File: src/rtl/pc_sequencer_if.sv
// Fetch-PC sequencer bundle: hazard/redirect inputs and fetch/flush outputs.
// Optional misaligned-redirect trap signals exist only when PC_MISALIGN_TRAP_EN is defined.
interface pc_sequencer_if;
    logic        stall_i;
    logic        branch_taken_i;
    logic [63:0] branch_target_i;
    logic        jump_i;
    logic [63:0] jump_target_i;
    logic        imem_ready_i;
    logic [63:0] pc_o;
    logic        pc_valid_o;
    logic        flush_ifid_o;
    logic        flush_idex_o;
    logic [31:0] redirect_cnt_o;
`ifdef PC_MISALIGN_TRAP_EN
    logic [63:0] trap_vector_i;
    logic        misalign_o;
`endif

    // master is the sequencer itself; slave is the pipeline/hazard side
    modport master (
        input  stall_i, branch_taken_i, branch_target_i, jump_i, jump_target_i, imem_ready_i,
`ifdef PC_MISALIGN_TRAP_EN
        input  trap_vector_i,
        output misalign_o,
`endif
        output pc_o, pc_valid_o, flush_ifid_o, flush_idex_o, redirect_cnt_o
    );

    modport slave (
        output stall_i, branch_taken_i, branch_target_i, jump_i, jump_target_i, imem_ready_i,
`ifdef PC_MISALIGN_TRAP_EN
        output trap_vector_i,
        input  misalign_o,
`endif
        input  pc_o, pc_valid_o, flush_ifid_o, flush_idex_o, redirect_cnt_o
    );
endinterface

File: src/rtl/pc_sequencer.sv
// Fetch program-counter sequencer: boot delay, sequential fetch, stalls, EX redirects and flush strobes.
// Define PC_MISALIGN_TRAP_EN to divert misaligned redirect targets to trap_vector_i.
//
// state | meaning
// BOOT  | post-reset delay, no fetch issued, waits for imem_ready_i after the count
// RUN   | sequential fetch
// STALL | PC held by hazard unit, same address re-fetched
// FLUSH | redirect taken, flush strobes high for FLUSH_CYCLES cycles
module pc_sequencer #(
    parameter logic [63:0] RESET_VECTOR = 64'h0,
    parameter logic [63:0] PC_STEP      = 64'd4,
    parameter int unsigned BOOT_CYCLES  = 2,
    parameter int unsigned FLUSH_CYCLES = 1
) (
    input logic            clock,
    input logic            reset,
    pc_sequencer_if.master bus
);
    typedef enum logic [1:0] {BOOT, RUN, STALL, FLUSH} state_t;

    localparam logic [31:0] BOOT_LAST  = 32'(BOOT_CYCLES - 1);
    localparam logic [1:0]  FLUSH_LAST = 2'(FLUSH_CYCLES - 1);

    state_t      state;
    logic [31:0] boot_cnt;
    logic [1:0]  flush_cnt;
    logic [63:0] pc_q;
    logic        pc_valid_q;
    logic        flush_q;
    logic [31:0] redirect_cnt_q;

    logic        redirect;
    logic        advance;
    logic [63:0] redirect_target;
    logic [63:0] redirect_pc;
`ifdef PC_MISALIGN_TRAP_EN
    logic        misaligned;
    logic        misalign_q;
`endif

    // jump outranks branch when both resolve in the same cycle
    always_comb begin
        redirect        = bus.jump_i | bus.branch_taken_i;
        redirect_target = bus.jump_i ? bus.jump_target_i : bus.branch_target_i;
        advance         = !bus.stall_i && bus.imem_ready_i;
`ifdef PC_MISALIGN_TRAP_EN
        misaligned  = |redirect_target[1:0];
        redirect_pc = misaligned ? bus.trap_vector_i : redirect_target;
`else
        redirect_pc = redirect_target;
`endif
    end

    always_ff @(posedge clock or posedge reset) begin
        if (reset) begin
            state          <= BOOT;
            boot_cnt       <= 32'd0;
            flush_cnt      <= 2'd0;
            pc_q           <= RESET_VECTOR;
            pc_valid_q     <= 1'b0;
            flush_q        <= 1'b0;
            redirect_cnt_q <= 32'd0;
`ifdef PC_MISALIGN_TRAP_EN
            misalign_q     <= 1'b0;
`endif
        end else begin
`ifdef PC_MISALIGN_TRAP_EN
            misalign_q <= 1'b0;
`endif
            case (state)
                BOOT: begin
                    if (boot_cnt >= BOOT_LAST && bus.imem_ready_i) begin
                        state      <= RUN;
                        pc_valid_q <= 1'b1;
                    end else if (boot_cnt < BOOT_LAST) begin
                        boot_cnt <= boot_cnt + 32'd1;
                    end
                end
                default: begin
                    if (redirect) begin
                        pc_q      <= redirect_pc;
                        flush_q   <= 1'b1;
                        flush_cnt <= FLUSH_LAST;
                        state     <= FLUSH;
                        if (redirect_cnt_q != 32'hFFFF_FFFF)
                            redirect_cnt_q <= redirect_cnt_q + 32'd1;
`ifdef PC_MISALIGN_TRAP_EN
                        misalign_q <= misaligned;
`endif
                    end else begin
                        if (advance)
                            pc_q <= pc_q + PC_STEP;
                        if (state == FLUSH) begin
                            if (flush_cnt == 2'd0) begin
                                flush_q <= 1'b0;
                                state   <= bus.stall_i ? STALL : RUN;
                            end else begin
                                flush_cnt <= flush_cnt - 2'd1;
                            end
                        end else begin
                            state <= bus.stall_i ? STALL : RUN;
                        end
                    end
                end
            endcase
        end
    end

    assign bus.pc_o           = pc_q;
    assign bus.pc_valid_o     = pc_valid_q;
    assign bus.flush_ifid_o   = flush_q;
    assign bus.flush_idex_o   = flush_q;
    assign bus.redirect_cnt_o = redirect_cnt_q;
`ifdef PC_MISALIGN_TRAP_EN
    assign bus.misalign_o     = misalign_q;
`endif
endmodule

File: src/flat_wrapper.sv
// flat-port wrapper written by rule: the top's interface ports become plain ports
module pc_sequencer_flat 
#(
    parameter logic [63:0] RESET_VECTOR = 64'h0,
    parameter logic [63:0] PC_STEP      = 64'd4,
    parameter int unsigned BOOT_CYCLES  = 2,
    parameter int unsigned FLUSH_CYCLES = 1
)
  (clock, reset, bus_stall_i, bus_branch_taken_i, bus_branch_target_i, bus_jump_i, bus_jump_target_i, bus_imem_ready_i, bus_pc_o, bus_pc_valid_o, bus_flush_ifid_o, bus_flush_idex_o, bus_redirect_cnt_o);
  pc_sequencer_if bus_i ();
  input logic clock;
  input logic reset;
  input wire logic [$bits(bus_i.stall_i)-1:0] bus_stall_i;
  input wire logic [$bits(bus_i.branch_taken_i)-1:0] bus_branch_taken_i;
  input wire logic [$bits(bus_i.branch_target_i)-1:0] bus_branch_target_i;
  input wire logic [$bits(bus_i.jump_i)-1:0] bus_jump_i;
  input wire logic [$bits(bus_i.jump_target_i)-1:0] bus_jump_target_i;
  input wire logic [$bits(bus_i.imem_ready_i)-1:0] bus_imem_ready_i;
  output wire logic [$bits(bus_i.pc_o)-1:0] bus_pc_o;
  output wire logic [$bits(bus_i.pc_valid_o)-1:0] bus_pc_valid_o;
  output wire logic [$bits(bus_i.flush_ifid_o)-1:0] bus_flush_ifid_o;
  output wire logic [$bits(bus_i.flush_idex_o)-1:0] bus_flush_idex_o;
  output wire logic [$bits(bus_i.redirect_cnt_o)-1:0] bus_redirect_cnt_o;
  assign bus_i.stall_i = bus_stall_i;
  assign bus_i.branch_taken_i = bus_branch_taken_i;
  assign bus_i.branch_target_i = bus_branch_target_i;
  assign bus_i.jump_i = bus_jump_i;
  assign bus_i.jump_target_i = bus_jump_target_i;
  assign bus_i.imem_ready_i = bus_imem_ready_i;
  assign bus_pc_o = bus_i.pc_o;
  assign bus_pc_valid_o = bus_i.pc_valid_o;
  assign bus_flush_ifid_o = bus_i.flush_ifid_o;
  assign bus_flush_idex_o = bus_i.flush_idex_o;
  assign bus_redirect_cnt_o = bus_i.redirect_cnt_o;
  pc_sequencer #(.RESET_VECTOR(RESET_VECTOR), .PC_STEP(PC_STEP), .BOOT_CYCLES(BOOT_CYCLES), .FLUSH_CYCLES(FLUSH_CYCLES)) u_core (.clock(clock), .reset(reset), .bus(bus_i));
endmodule
File: config.mk
export PLATFORM = asap7
export DESIGN_NAME = pc_sequencer_flat
export DESIGN_NICKNAME = d
export VERILOG_FILES = /design/src/rtl/pc_sequencer_if.sv /design/src/rtl/pc_sequencer.sv /design/src/flat_wrapper.sv
export SDC_FILE = /design/constraint.sdc
export NUM_CORES = 1
export LEC_CHECK = 0
export ABC_AREA = 0
export ABC_CLOCK_PERIOD_IN_PS = 410
export BUFFER_PORTS_ARGS = -buffer_cell BUFx2_ASAP7_75t_R
export CORE_MARGIN = 1
export CORE_UTILIZATION = 55
export CORNER = BC
export DETAILED_ROUTE_END_ITERATION = 10
export GPL_ROUTABILITY_DRIVEN = 0
export PLACE_DENSITY = 0.86
export SLEW_MARGIN = 20
export SYNTH_ARGS = -nofsm -noshare
export SYNTH_HDL_FRONTEND = slang
export SYNTH_SLANG_ARGS = --single-unit
File: constraint.sdc
# times in ps, capacitances in fF
create_clock -name clock -period 410 [get_ports clock]
set_input_delay 123 -clock clock [delete_from_list [all_inputs] [get_ports clock]]
set_output_delay 123 -clock clock [all_outputs]
set_load 1 [all_outputs]
Yosys cells after proc, flatten, opt, wreduce, memory -nomap -nowiden:

Index checks and enable logic that the tools add are counted.

* $add $sub $neg: 4
* order comparisons: 2
* eq/ne operators: 5
* muxes and demuxes: 15
* bitwise gates (word level): 3
* reduce and logical (&&, ||, !) cells: 15

Operators by type and width (count)
* $mux W64: 3
* $add A32 B1 Y32 const B: 2
* $add A64 B3 Y64 const B: 1
* $ge A32 B1 Y1 const B: 1
* $lt A32 B1 Y1 const B: 1
* $ne A32 B32 Y1 const B: 1
* $mux W2: 9
* $reduce_and A3 Y1: 4
* $reduce_and A2 Y1: 3
* $reduce_bool A2 Y1: 3
* $logic_not A2 Y1: 2
* $ne A2 B1 Y1 const B: 2
* $ne A4 B3 Y1 const B: 1
* $mux W1: 3
* $eq A2 B2 Y1 const B: 1
* $logic_and A1 B1 Y1: 2
* $not A1 Y1: 2
* $sub A2 B1 Y2 const B: 1
* $logic_not A1 Y1: 1
* $or A1 B1 Y1: 1

* register bits: 134
* input port bits: 134
* output and inout port bits: 99

Logic depth before layout (Yosys ltp):

Gate-level depths: netlist of run 1.

* word-level depth: 5
* gate-level depth with buffers: 9
* gate-level depth less buffers: 7

Worst setup path after synthesis of run 1:

Ideal clock, no wire load.

* path type: input to register
* start point: input port bus_branch_taken_i
* end point: register u_core.redirect_cnt_q[27] (netlist: u_core.bus.redirect_cnt_o[27])
* setup time: 14.7 ps
* arrival: 310.9 ps
* data required time: 395.3 ps
* path slack: 84.4 ps
* stages: 8
* path buffers: 2
* path through: BUFx2 > OR2x2 > AND2x2 > OA31x2 > NAND2x1 > BUFx2 > OR5x1 > XNOR2x2

* word-level cells in the longest chain between the ends: 2

RTL lines
* from (decl): RTL line flat_wrapper.sv:14 `input wire logic [$bits(bus_i.branch_taken_i)-1:0] bus_branch_taken_i;`
* $or A1 B1 Y1: RTL line pc_sequencer.sv:43 `redirect = bus.jump_i | bus.branch_taken_i;`
* $reduce_and A3 Y1 (no source line)
* to (signal assigned): RTL line pc_sequencer.sv:86 `redirect_cnt_q <= redirect_cnt_q + 32'd1;`
* to (decl): RTL line pc_sequencer.sv:30 `logic [31:0] redirect_cnt_q;`

No other way between the ends.
A chain may end at the register's enable or synchronous reset.

Worst setup path in the final report of run 1:

* start point: register u_core.pc_q[3] (netlist: u_core.bus.pc_o[3])
* end point: register u_core.pc_q[46] (netlist: u_core.bus.pc_o[46])

* word-level cells in the longest chain between the ends: 3

RTL lines
* from (decl): RTL line pc_sequencer.sv:27 `logic [63:0] pc_q;`
* from (signal assigned): RTL line pc_sequencer.sv:81 `pc_q <= redirect_pc;`
* from (signal assigned): RTL line pc_sequencer.sv:92 `pc_q <= pc_q + PC_STEP;`
* $add A64 B3 Y64: RTL line pc_sequencer.sv:92
* $mux W64: RTL line pc_sequencer.sv:91 `if (advance)`
* $mux W64: RTL line pc_sequencer.sv:80 `if (redirect) begin`

No other way between the ends. The select of a mux whose other input is x is not followed.

==> impl_metrics.json, run 1 <==
{
  "maxSlewViolCount": 0,
  "m4_length_um": 495,
  "drt_iter0_markers": 460,
  "grt_max_degree": 71,
  "maxCapViolCount": 0,
  "worst_setup_path_end_kind": "register",
  "worst_pin_slew_ps": 201,
  "cts_setup_buffers": 0,
  "wl_per_cell_um": 2.41,
  "overflow": 0,
  "totalWireLength_um": 3120,
  "path_class": "register to register",
  "drive_gt1_frac": 0.332,
  "final_area_um2": 147,
  "max_freq_mhz": 2860,
  "vdd.ir_drop.worst_mv": 4.30,
  "ctsHoldBuffers": 0,
  "period_needed_ps": 349,
  "hold_path_class": "register to register",
  "clkTransAtPathRegs_ps": 14,
  "m2Wirelength_um": 921,
  "die_x_um": 16.5,
  "numCtsBuffers": 17,
  "crit_path_start_kind": "register",
  "crit_required_ps": 458,
  "synth.avg_cell_area_um2": 0.139,
  "die_y_um": 16.5,
  "total_power_mw": 1.39,
  "max_stage_delay_ps": 58,
  "grt_pass1_wl_um": 4780,
  "critPathMaxFanout": 15,
  "numPortBuffers": 232,
  "finClkSkew_ps": 5.38,
  "yosysWarnings": 1,
  "route.vias.total": 10093,
  "dr_wl_m3_um": 1530,
  "setup_viol": 0,
  "cellLeakagePower_nw": 68.4,
  "syn_to_final_growth_pct": 27.6,
  "syn-cell-area_um2": 115,
  "ios": 233,
  "cts.path.max_buffers": 2,
  "cts.sinks": 134,
  "status": "completed",
  "dp_hpwl_um": 2310,
  "die-area_um2": 271,
  "synth_seq_area_share": 0.442,
  "core_area_um2": 206,
  "critical_path_arrival_ps": 398,
  "max_slew_margin": 0.370,
  "drtPass1Iterations": 4,
  "crit_slowest_cell": "DFFASRHQNx1",
  "ant_nets": 0,
  "final.setup.tns_ps": 0,
  "cts_resized": 0,
  "crit_chain": "OR4x1 > OR4x1 > OR4x2 > OR5x1 > OR5x1 > NAND2x1 > AO22x2",
  "fin_util": 0.710,
  "cts-root-buf": "BUFx4",
  "timing.final.crit_share": 0.852,
  "cts_tree": "built",
  "rsz0062_at_grt": "false",
  "vias_per_cell": 7.78,
  "track_usage": 0.140,
  "initial_utilization": 0.557,
  "hold_viol_final": 0,
  "n_antenna_cell": 0,
  "placement.cell_area_um2": 139,
  "num_rows": 53,
  "synth-seq-cells": 134,
  "cts.htree.levels": 4,
  "power.density_mw_per_mm2": 9510,
  "insertion_delay_ps": 65,
  "final_nets": 1312,
  "synth.distinct_cells": 36,
  "drc": 0,
  "grt_pass1_vias": 9188,
  "synth_cells": 826
}
kinds of logic (layout without fill, tap and decap cells):
family / count (synthesis) / in the layout / synth area share
AO/OA/AOI/OAI: 240 / 240 / 0.245
XOR/XNOR: 24 / 24 / 0.0335
adder cells (fa/ha/maj): 1 / 1 / 0.00114
buffers and inverters: 197 / 429 / 0.0889
flip-flops: 134 / 134 / 0.442
other: 1 / 134 / 0.000381
AND/OR/NAND/NOR: 229 / 229 / 0.189
worst paths after layout:
path | startpoint | endpoint | cells past startpoint | slack (ps)
worst max register to register | u_core.bus.pc_o[3]$_DFFE_PP0P_ | u_core.bus.pc_o[46]$_DFFE_PP0P_ | 7 | 61
worst min-delay path | u_core.boot_cnt[24]$_DFFE_PP0P_ | u_core.boot_cnt[24]$_DFFE_PP0P_ | 1 | 35
min in group asynchronous | reset | u_core.bus.redirect_cnt_o[25]$_DFFE_PP0P_ | 2 | 80
max in group asynchronous | reset | u_core.bus.pc_o[57]$_DFFE_PP0P_ | 3 | 217
worst min register to register | u_core.boot_cnt[24]$_DFFE_PP0P_ | u_core.boot_cnt[24]$_DFFE_PP0P_ | 1 | 35
worst max-delay path | u_core.bus.pc_o[3]$_DFFE_PP0P_ | u_core.bus.pc_o[46]$_DFFE_PP0P_ | 7 | 61
worst max-delay path: cells and delay by family, from the launching register on:
family | cells | cell delay, ps
compound gates | 1 | 17
flops | 1 | 58
simple gates | 6 | 250
cells in the final DEF, fill, tap and decap left out, drive strengths merged, types with 6 or more instances in the layout:
cell type	instances
TIEHI	134
AO22	11
AND2	18
OA21	23
AND5	6
OAI21	20
OR2	21
XNOR2	24
NOR2	28
BUF	265
CKINVDC	12
OR4	30
OR3	54
AO32	24
AO222	12
OR5	20
DFFASRHQN	134
AO21	76
AOI21	12
AND4	15
NAND2	20
INV	152
AND3	14
AOI22	24
AO221	20
OA211	9
cells in the mapped netlist, drive strengths merged:
library cell,n,area share
OR2,21,0.016
MAJ,1,0.0011
AND5,6,0.0061
OA21,23,0.020
OA211,9,0.0091
NAND2,20,0.015
AO21,76,0.058
OAI21,20,0.020
AND2,18,0.014
AND3,14,0.011
NOR2,28,0.021
AOI221,3,0.0053
AND4,15,0.013
OR3,54,0.041
OR4,30,0.027
AO222,12,0.018
AO32,24,0.024
AO221,20,0.025
INV,149,0.057
BUF,48,0.032
AOI211,1,0.0015
AOI22,24,0.030
TIEHI,1,0.00038
OA22,1,0.0013
OR5,20,0.020
DFFASRHQN,134,0.44
AOI21,12,0.012
AO22,11,0.013
OA31,1,0.0019
XNOR2,24,0.034
NOR3,3,0.0042
OAI22,3,0.0038
per-layer routing:
layer	GRT usage	vias up	share of wire
M5	0.0459	0	0.057
M4	0.0469	195	0.16
M1	-	3521	-
M2	0.311	5319	0.29
M3	0.284	1058	0.49
M6	0	0	0
M7	0	-	0
final cells by class:
type / instances / area, um^2
inverter: 149 / 6.55
clock inverter: 15 / 4.34
sequential: 134 / 50.8
multi-input combinational: 494 / 53.9
clock buffer: 17 / 3.37
tie: 134 / 5.86
tap: 106 / 3.09
timing repair buffer: 248 / 18.6
fill: 1011 / 59.8
metrics by stage:
step                setup WS [ps]  hold WS [ps]  instances
floorplan                    37.2          32.7        959
global placement             56.8          33.9       1265
detailed placement           54.4          34.3       1265
CTS                          68.7          34.5       1297
global route                 59.1          36.0       1297
finish                       60.7          34.6       1297
registers in the layout, indices dropped and copies added, names as in the netlist:
name,flops
u_core.boot_cnt,32
u_core.bus.flush_idex_o,1
u_core.bus.pc_o,64
u_core.bus.pc_valid_o,1
u_core.state,2
u_core.bus.redirect_cnt_o,32
u_core.flush_cnt,2
power by group:
group	internal (mW)	switching, mW	total (mW)
Combinational	0.179	0.171	0.350
Sequential	0.430	0.0692	0.499
Clock	0.270	0.274	0.544
No activity file was read; power rests on OpenSTA's default activity.
==> run 2: changes to the inputs <==
==> constraint.sdc (replaced) <==
# times in ps, capacitances in fF
create_clock -name clock -period 410 [get_ports clock]
set_input_delay 61.5 -clock clock [delete_from_list [all_inputs] [get_ports clock]]
set_output_delay 61.5 -clock clock [all_outputs]
set_load 1 [all_outputs]
==> impl_metrics.json, run 2 (synthesized netlist as in run 1, its figures left out) <==
{
  "path_class": "register to register",
  "vias_per_cell": 7.74,
  "final_common_cell": "BUFx2",
  "drive_gt1_frac": 0.329,
  "fillerInstances": 1013,
  "rsz0062_at_grt": "false",
  "cellLeakagePower_nw": 67.6,
  "syn_to_final_growth_pct": 26.3,
  "insertion_delay_ps": 66,
  "total_power_mw": 1.37,
  "final_nets": 1307,
  "dp_hpwl_um": 2240,
  "grt_pass1_wl_um": 4630,
  "cts_tree": "built",
  "drtPass1Iterations": 4,
  "grt_busiest_layer": "M2",
  "num_rows": 53,
  "worst_pin_slew_ps": 268,
  "hold_path_class": "primary input to register",
  "crit_required_ps": 458,
  "clkTransAtPathRegs_ps": 14,
  "setup_ws_ps": 73.2,
  "crit_path_start_kind": "register",
  "worst_setup_path_end_kind": "register",
  "use_m4": 0.0378,
  "die_y_um": 16.5,
  "final.setup.tns_ps": 0,
  "m3_usage": 0.277,
  "cts-root-buf": "BUFx4",
  "drt_iter0_markers": 401,
  "maxSlewViolCount": 0,
  "ios": 233,
  "max_freq_mhz": 2970,
  "drc": 0,
  "largest_reg_flops": 64,
  "track_usage": 0.135,
  "cts.htree.levels": 4,
  "finClkSkew_ps": 6.30,
  "period_needed_ps": 337,
  "final_cell_mix": "BUFx2 (232), INVx1 (148), DFFASRHQNx1 (134), TIEHIx1 (134), AO21x1 (76)",
  "use_m2": 0.305,
  "grt_max_degree": 79,
  "reg2reg_slack_ps": 73,
  "route.vias.total": 10000,
  "vdd.ir_drop.worst_mv": 4.22,
  "cts_resized": 0,
  "initial_utilization": 0.557,
  "critPathMaxFanout": 15,
  "max_slew_margin": 0.163,
  "numPortBuffers": 232,
  "overflow": 0,
  "numCtsBuffers": 17,
  "maxCapViolCount": 0,
  "cts_setup_buffers": 0,
  "n_antenna_cell": 0,
  "timing.final.crit_share": 0.821,
  "ctsHoldBuffers": 0,
  "core_area_um2": 206,
  "power.density_mw_per_mm2": 9440,
  "cts.sinks": 134,
  "totalWireLength_um": 3010,
  "hold_viol_final": 0,
  "grt_pass1_vias": 9027,
  "critical_path_arrival_ps": 385,
  "die_x_um": 16.5,
  "status": "completed",
  "ant_nets": 0,
  "cts.path.max_buffers": 2,
  "pre_cts_ws_ps": 80.3,
  "die-area_um2": 271,
  "wl_per_cell_um": 2.33,
  "setup_viol": 0
}
## run 2: power breakdown
group	internal [mW]	leakage (nW)	switching (mW)	total (mW)
Sequential	0.430	15.0	0.0674	0.497
Clock	0.265	4.67	0.258	0.523
Combinational	0.178	48.0	0.170	0.348
Total	0.873	67.6	0.496	1.37
## run 2: worst max-delay path: stages, from the launching register on
cell and delay (ps):
DFFASRHQNx1 55, OR4x1 42, OR4x1 48, OR4x2 56
OR5x1 52, OR5x1 38, NAND2x1 9, AO22x2 16
## run 2: final cells by class
type | count | area, um^2 | share of cell area
Timing Repair Buffer | 243 | 18.1 | 0.124
Clock inverter | 15 | 3.41 | 0.0235
Tie cell | 134 | 5.86 | 0.0404
Inverter | 149 | 6.55 | 0.0451
Multi-Input combinational cell | 494 | 53.9 | 0.372
Clock buffer | 17 | 3.37 | 0.0232
Sequential cell | 134 | 50.8 | 0.350
Tap cell | 106 | 3.09 | 0.0213
## run 2: final timing paths
| path | end | cells past startpoint | start |
|---|---|---|---|
| worst max-delay path | u_core.bus.pc_o[46]$_DFFE_PP0P_ | 7 | u_core.bus.pc_o[3]$_DFFE_PP0P_ |
| worst min-delay path | u_core.state[1]$_DFFE_PP0P_ | 2 | bus_stall_i |
| worst max register to register | u_core.bus.pc_o[46]$_DFFE_PP0P_ | 7 | u_core.bus.pc_o[3]$_DFFE_PP0P_ |
| worst min register to register | u_core.boot_cnt[16]$_DFFE_PP0P_ | 1 | u_core.boot_cnt[16]$_DFFE_PP0P_ |
| max in group asynchronous | u_core.boot_cnt[26]$_DFFE_PP0P_ | 3 | reset |
| min in group asynchronous | u_core.bus.redirect_cnt_o[29]$_DFFE_PP0P_ | 2 | reset |
## run 2: routing by layer
| layer | routed length [um] | share of wire |
|---|---|---|
| M5 | 153 | 0.051 |
| M2 | 906 | 0.30 |
| M6 | 0 | 0 |
| M4 | 464 | 0.15 |
| M7 | 0 | 0 |
| M3 | 1490 | 0.49 |
## run 2: per-stage QoR
stage | utilization | hold WS, ps | area (um^2) | cells
global route | 0.703 | 7.55 | 145 | 1292
global placement | 0.670 | 34.0 | 138 | 1260
detailed placement | 0.670 | 33.9 | 138 | 1260
floorplan | - | 32.7 | 121 | 959
finish | 0.703 | 9.78 | 145 | 1292
CTS | 0.703 | 11.2 | 145 | 1292
==> run 3: changes to the inputs <==
ABC_CLOCK_PERIOD_IN_PS = 350   (was 410)
clock period = 350 ps   (was 410 ps; I/O delays follow)
==> impl_metrics.json, run 3 (synthesized netlist as in run 1, its figures left out) <==
{
  "grt_pass1_vias": 8981,
  "vdd.ir_drop.worst_mv": 4.53,
  "finClkSkew_ps": 4.59,
  "totalWireLength_um": 3030,
  "cts_tree": "built",
  "crit_slowest_cell": "DFFASRHQNx1",
  "final_cell_mix": "BUFx2 (234), INVx1 (148), DFFASRHQNx1 (134), TIEHIx1 (134), AO21x1 (76)",
  "drtPass1Iterations": 4,
  "core_area_um2": 206,
  "cts_resized": 0,
  "vias_per_cell": 7.67,
  "grt_pass1_wl_um": 4630,
  "crit_path_start_kind": "register",
  "drc": 0,
  "max_slew_margin": 0.387,
  "whs_ps": 3.48,
  "ios": 233,
  "cts_setup_buffers": 0,
  "grt_max_degree": 66,
  "path_class": "register to register",
  "final_nets": 1312,
  "crit_required_ps": 398,
  "crit_family": "simple AND/OR/NAND/NOR gates",
  "worstHoldStart": "bus_jump_target_i[47]",
  "cts.sinks": 134,
  "final_common_cell": "BUFx2",
  "timing.final.crit_share": 0.914,
  "num_rows": 53,
  "setup_viol": 0,
  "critical_path_arrival_ps": 368,
  "worst_setup_path_end_kind": "register",
  "n_antenna_cell": 0,
  "maxSlewViolCount": 0,
  "r2r_cells": 7,
  "final.setup.tns_ps": 0,
  "worstReg2RegEnd": "u_core.bus.pc_o[46]$_DFFE_PP0P_",
  "crit_buf_inv": 0,
  "die_y_um": 16.5,
  "overflow": 0,
  "status": "completed",
  "rsz0062_at_grt": "false",
  "period_needed_ps": 320,
  "syn_to_final_growth_pct": 27.5,
  "route.vias.total": 9952,
  "cellLeakagePower_nw": 68.4,
  "drt_iter0_markers": 316,
  "largest_reg_flops": 64,
  "clkTransAtPathRegs_ps": 14,
  "cts-root-buf": "BUFx4",
  "cts.path.max_buffers": 2,
  "hold_viol_final": 0,
  "initial_utilization": 0.557,
  "worst_pin_slew_ps": 196,
  "power.density_mw_per_mm2": 11100,
  "max_stage_delay_ps": 56,
  "hold_path_class": "primary input to register",
  "insertion_delay_ps": 64,
  "ant_nets": 0,
  "fillerInstances": 1037,
  "min_to": "u_core.bus.pc_o[47]$_DFFE_PP0P_",
  "cts.htree.levels": 4,
  "max_freq_mhz": 3130,
  "numCtsBuffers": 17,
  "wl_per_cell_um": 2.33,
  "track_usage": 0.135,
  "crit_chain": "OR4x1 > OR4x1 > OR4x2 > OR5x1 > OR5x1 > NAND2x1 > AO22x2",
  "whs_path_depth": 3,
  "dp_hpwl_um": 2210,
  "maxCapViolCount": 0,
  "drive_gt1_frac": 0.332,
  "critPathMaxFanout": 15,
  "rr_startpoint": "u_core.bus.pc_o[3]$_DFFE_PP0P_",
  "numPortBuffers": 232,
  "die-area_um2": 271,
  "reg2reg_slack_ps": 30,
  "die_x_um": 16.5
}
run 3: changes by cell type in the layout (fill, tap and decap cells not counted), sizes merged:
cell,change
INV,-4
CKINVDC,+4
BUF,+5
run 3: final cells by class:
cell class / count / area [um^2] / area share
sequential: 134 / 50.8 / 0.347
clock buffer: 17 / 3.37 / 0.0230
clock inverter: 15 / 4.33 / 0.0296
tap: 106 / 3.09 / 0.0211
multi-input combinational: 494 / 53.9 / 0.368
timing repair buffer: 248 / 18.5 / 0.126
inverter: 149 / 6.55 / 0.0447
tie: 134 / 5.86 / 0.0400
run 3: worst max path at each step:
stage	startpoint	to	slack [ps]	depth (start not counted)
after CTS	u_core.bus.pc_o[3]$_DFFE_PP0P_	u_core.bus.pc_o[46]$_DFFE_PP0P_	34	7
after floorplan	reset	u_core.boot_cnt[0]$_DFFE_PP0P_	48	1
after detailed placement	u_core.bus.pc_o[3]$_DFFE_PP0P_	u_core.bus.pc_o[46]$_DFFE_PP0P_	39	7
after global routing	u_core.bus.pc_o[3]$_DFFE_PP0P_	u_core.bus.pc_o[46]$_DFFE_PP0P_	24	7
after global placement	u_core.bus.pc_o[3]$_DFFE_PP0P_	u_core.bus.pc_o[46]$_DFFE_PP0P_	43	7
final	u_core.bus.pc_o[3]$_DFFE_PP0P_	u_core.bus.pc_o[46]$_DFFE_PP0P_	30	7
run 3: metrics by stage:
| stage | util | setup slack (ps) | power (mW) | instance area [um^2] | std cells |
|---|---|---|---|---|---|
| after global routing | 0.710 | 23.7 | 1.67 | 146 | 1297 |
| after floorplan | - | 47.7 | 0.853 | 121 | 959 |
| after CTS | 0.709 | 34.5 | 1.62 | 146 | 1295 |
| after detailed placement | 0.672 | 39.4 | 0.994 | 139 | 1263 |
| final | 0.710 | 30.2 | 1.63 | 146 | 1297 |
| after global placement | 0.672 | 42.9 | 0.989 | 139 | 1263 |
run 3: power breakdown:
| part | switching [mW] | total [mW] | internal (mW) |
|---|---|---|---|
| registers | 0.0786 | 0.582 | 0.503 |
| logic | 0.200 | 0.409 | 0.210 |
| clock network | 0.320 | 0.637 | 0.317 |
| total | 0.599 | 1.63 | 1.03 |
run 3: what timing repair did:
| item | in CTS | in global routing |
|---|---|---|
| setup endpoints to repair | 0 | 0 |
| hold buffers | 0 | 2 |
| endpoints found under the hold margin | 0 | 2 |
run 3: worst register-to-register path: stages (launching register included):
cell	delay (ps)
DFFASRHQNx1	56
OR4x1	44
OR4x1	34
OR4x2	50
OR5x1	57
OR5x1	38
NAND2x1	9
AO22x2	16
run 3: metal layers:
layer / global-route usage / wire [um] / vias up
M7: 0 / 0 / -
M4: 0.0468 / 477 / 195
M2: 0.295 / 883 / 5219
M5: 0.0363 / 143 / 0
M6: 0 / 0 / 0
M3: 0.285 / 1520 / 1017
M1: - / - / 3521
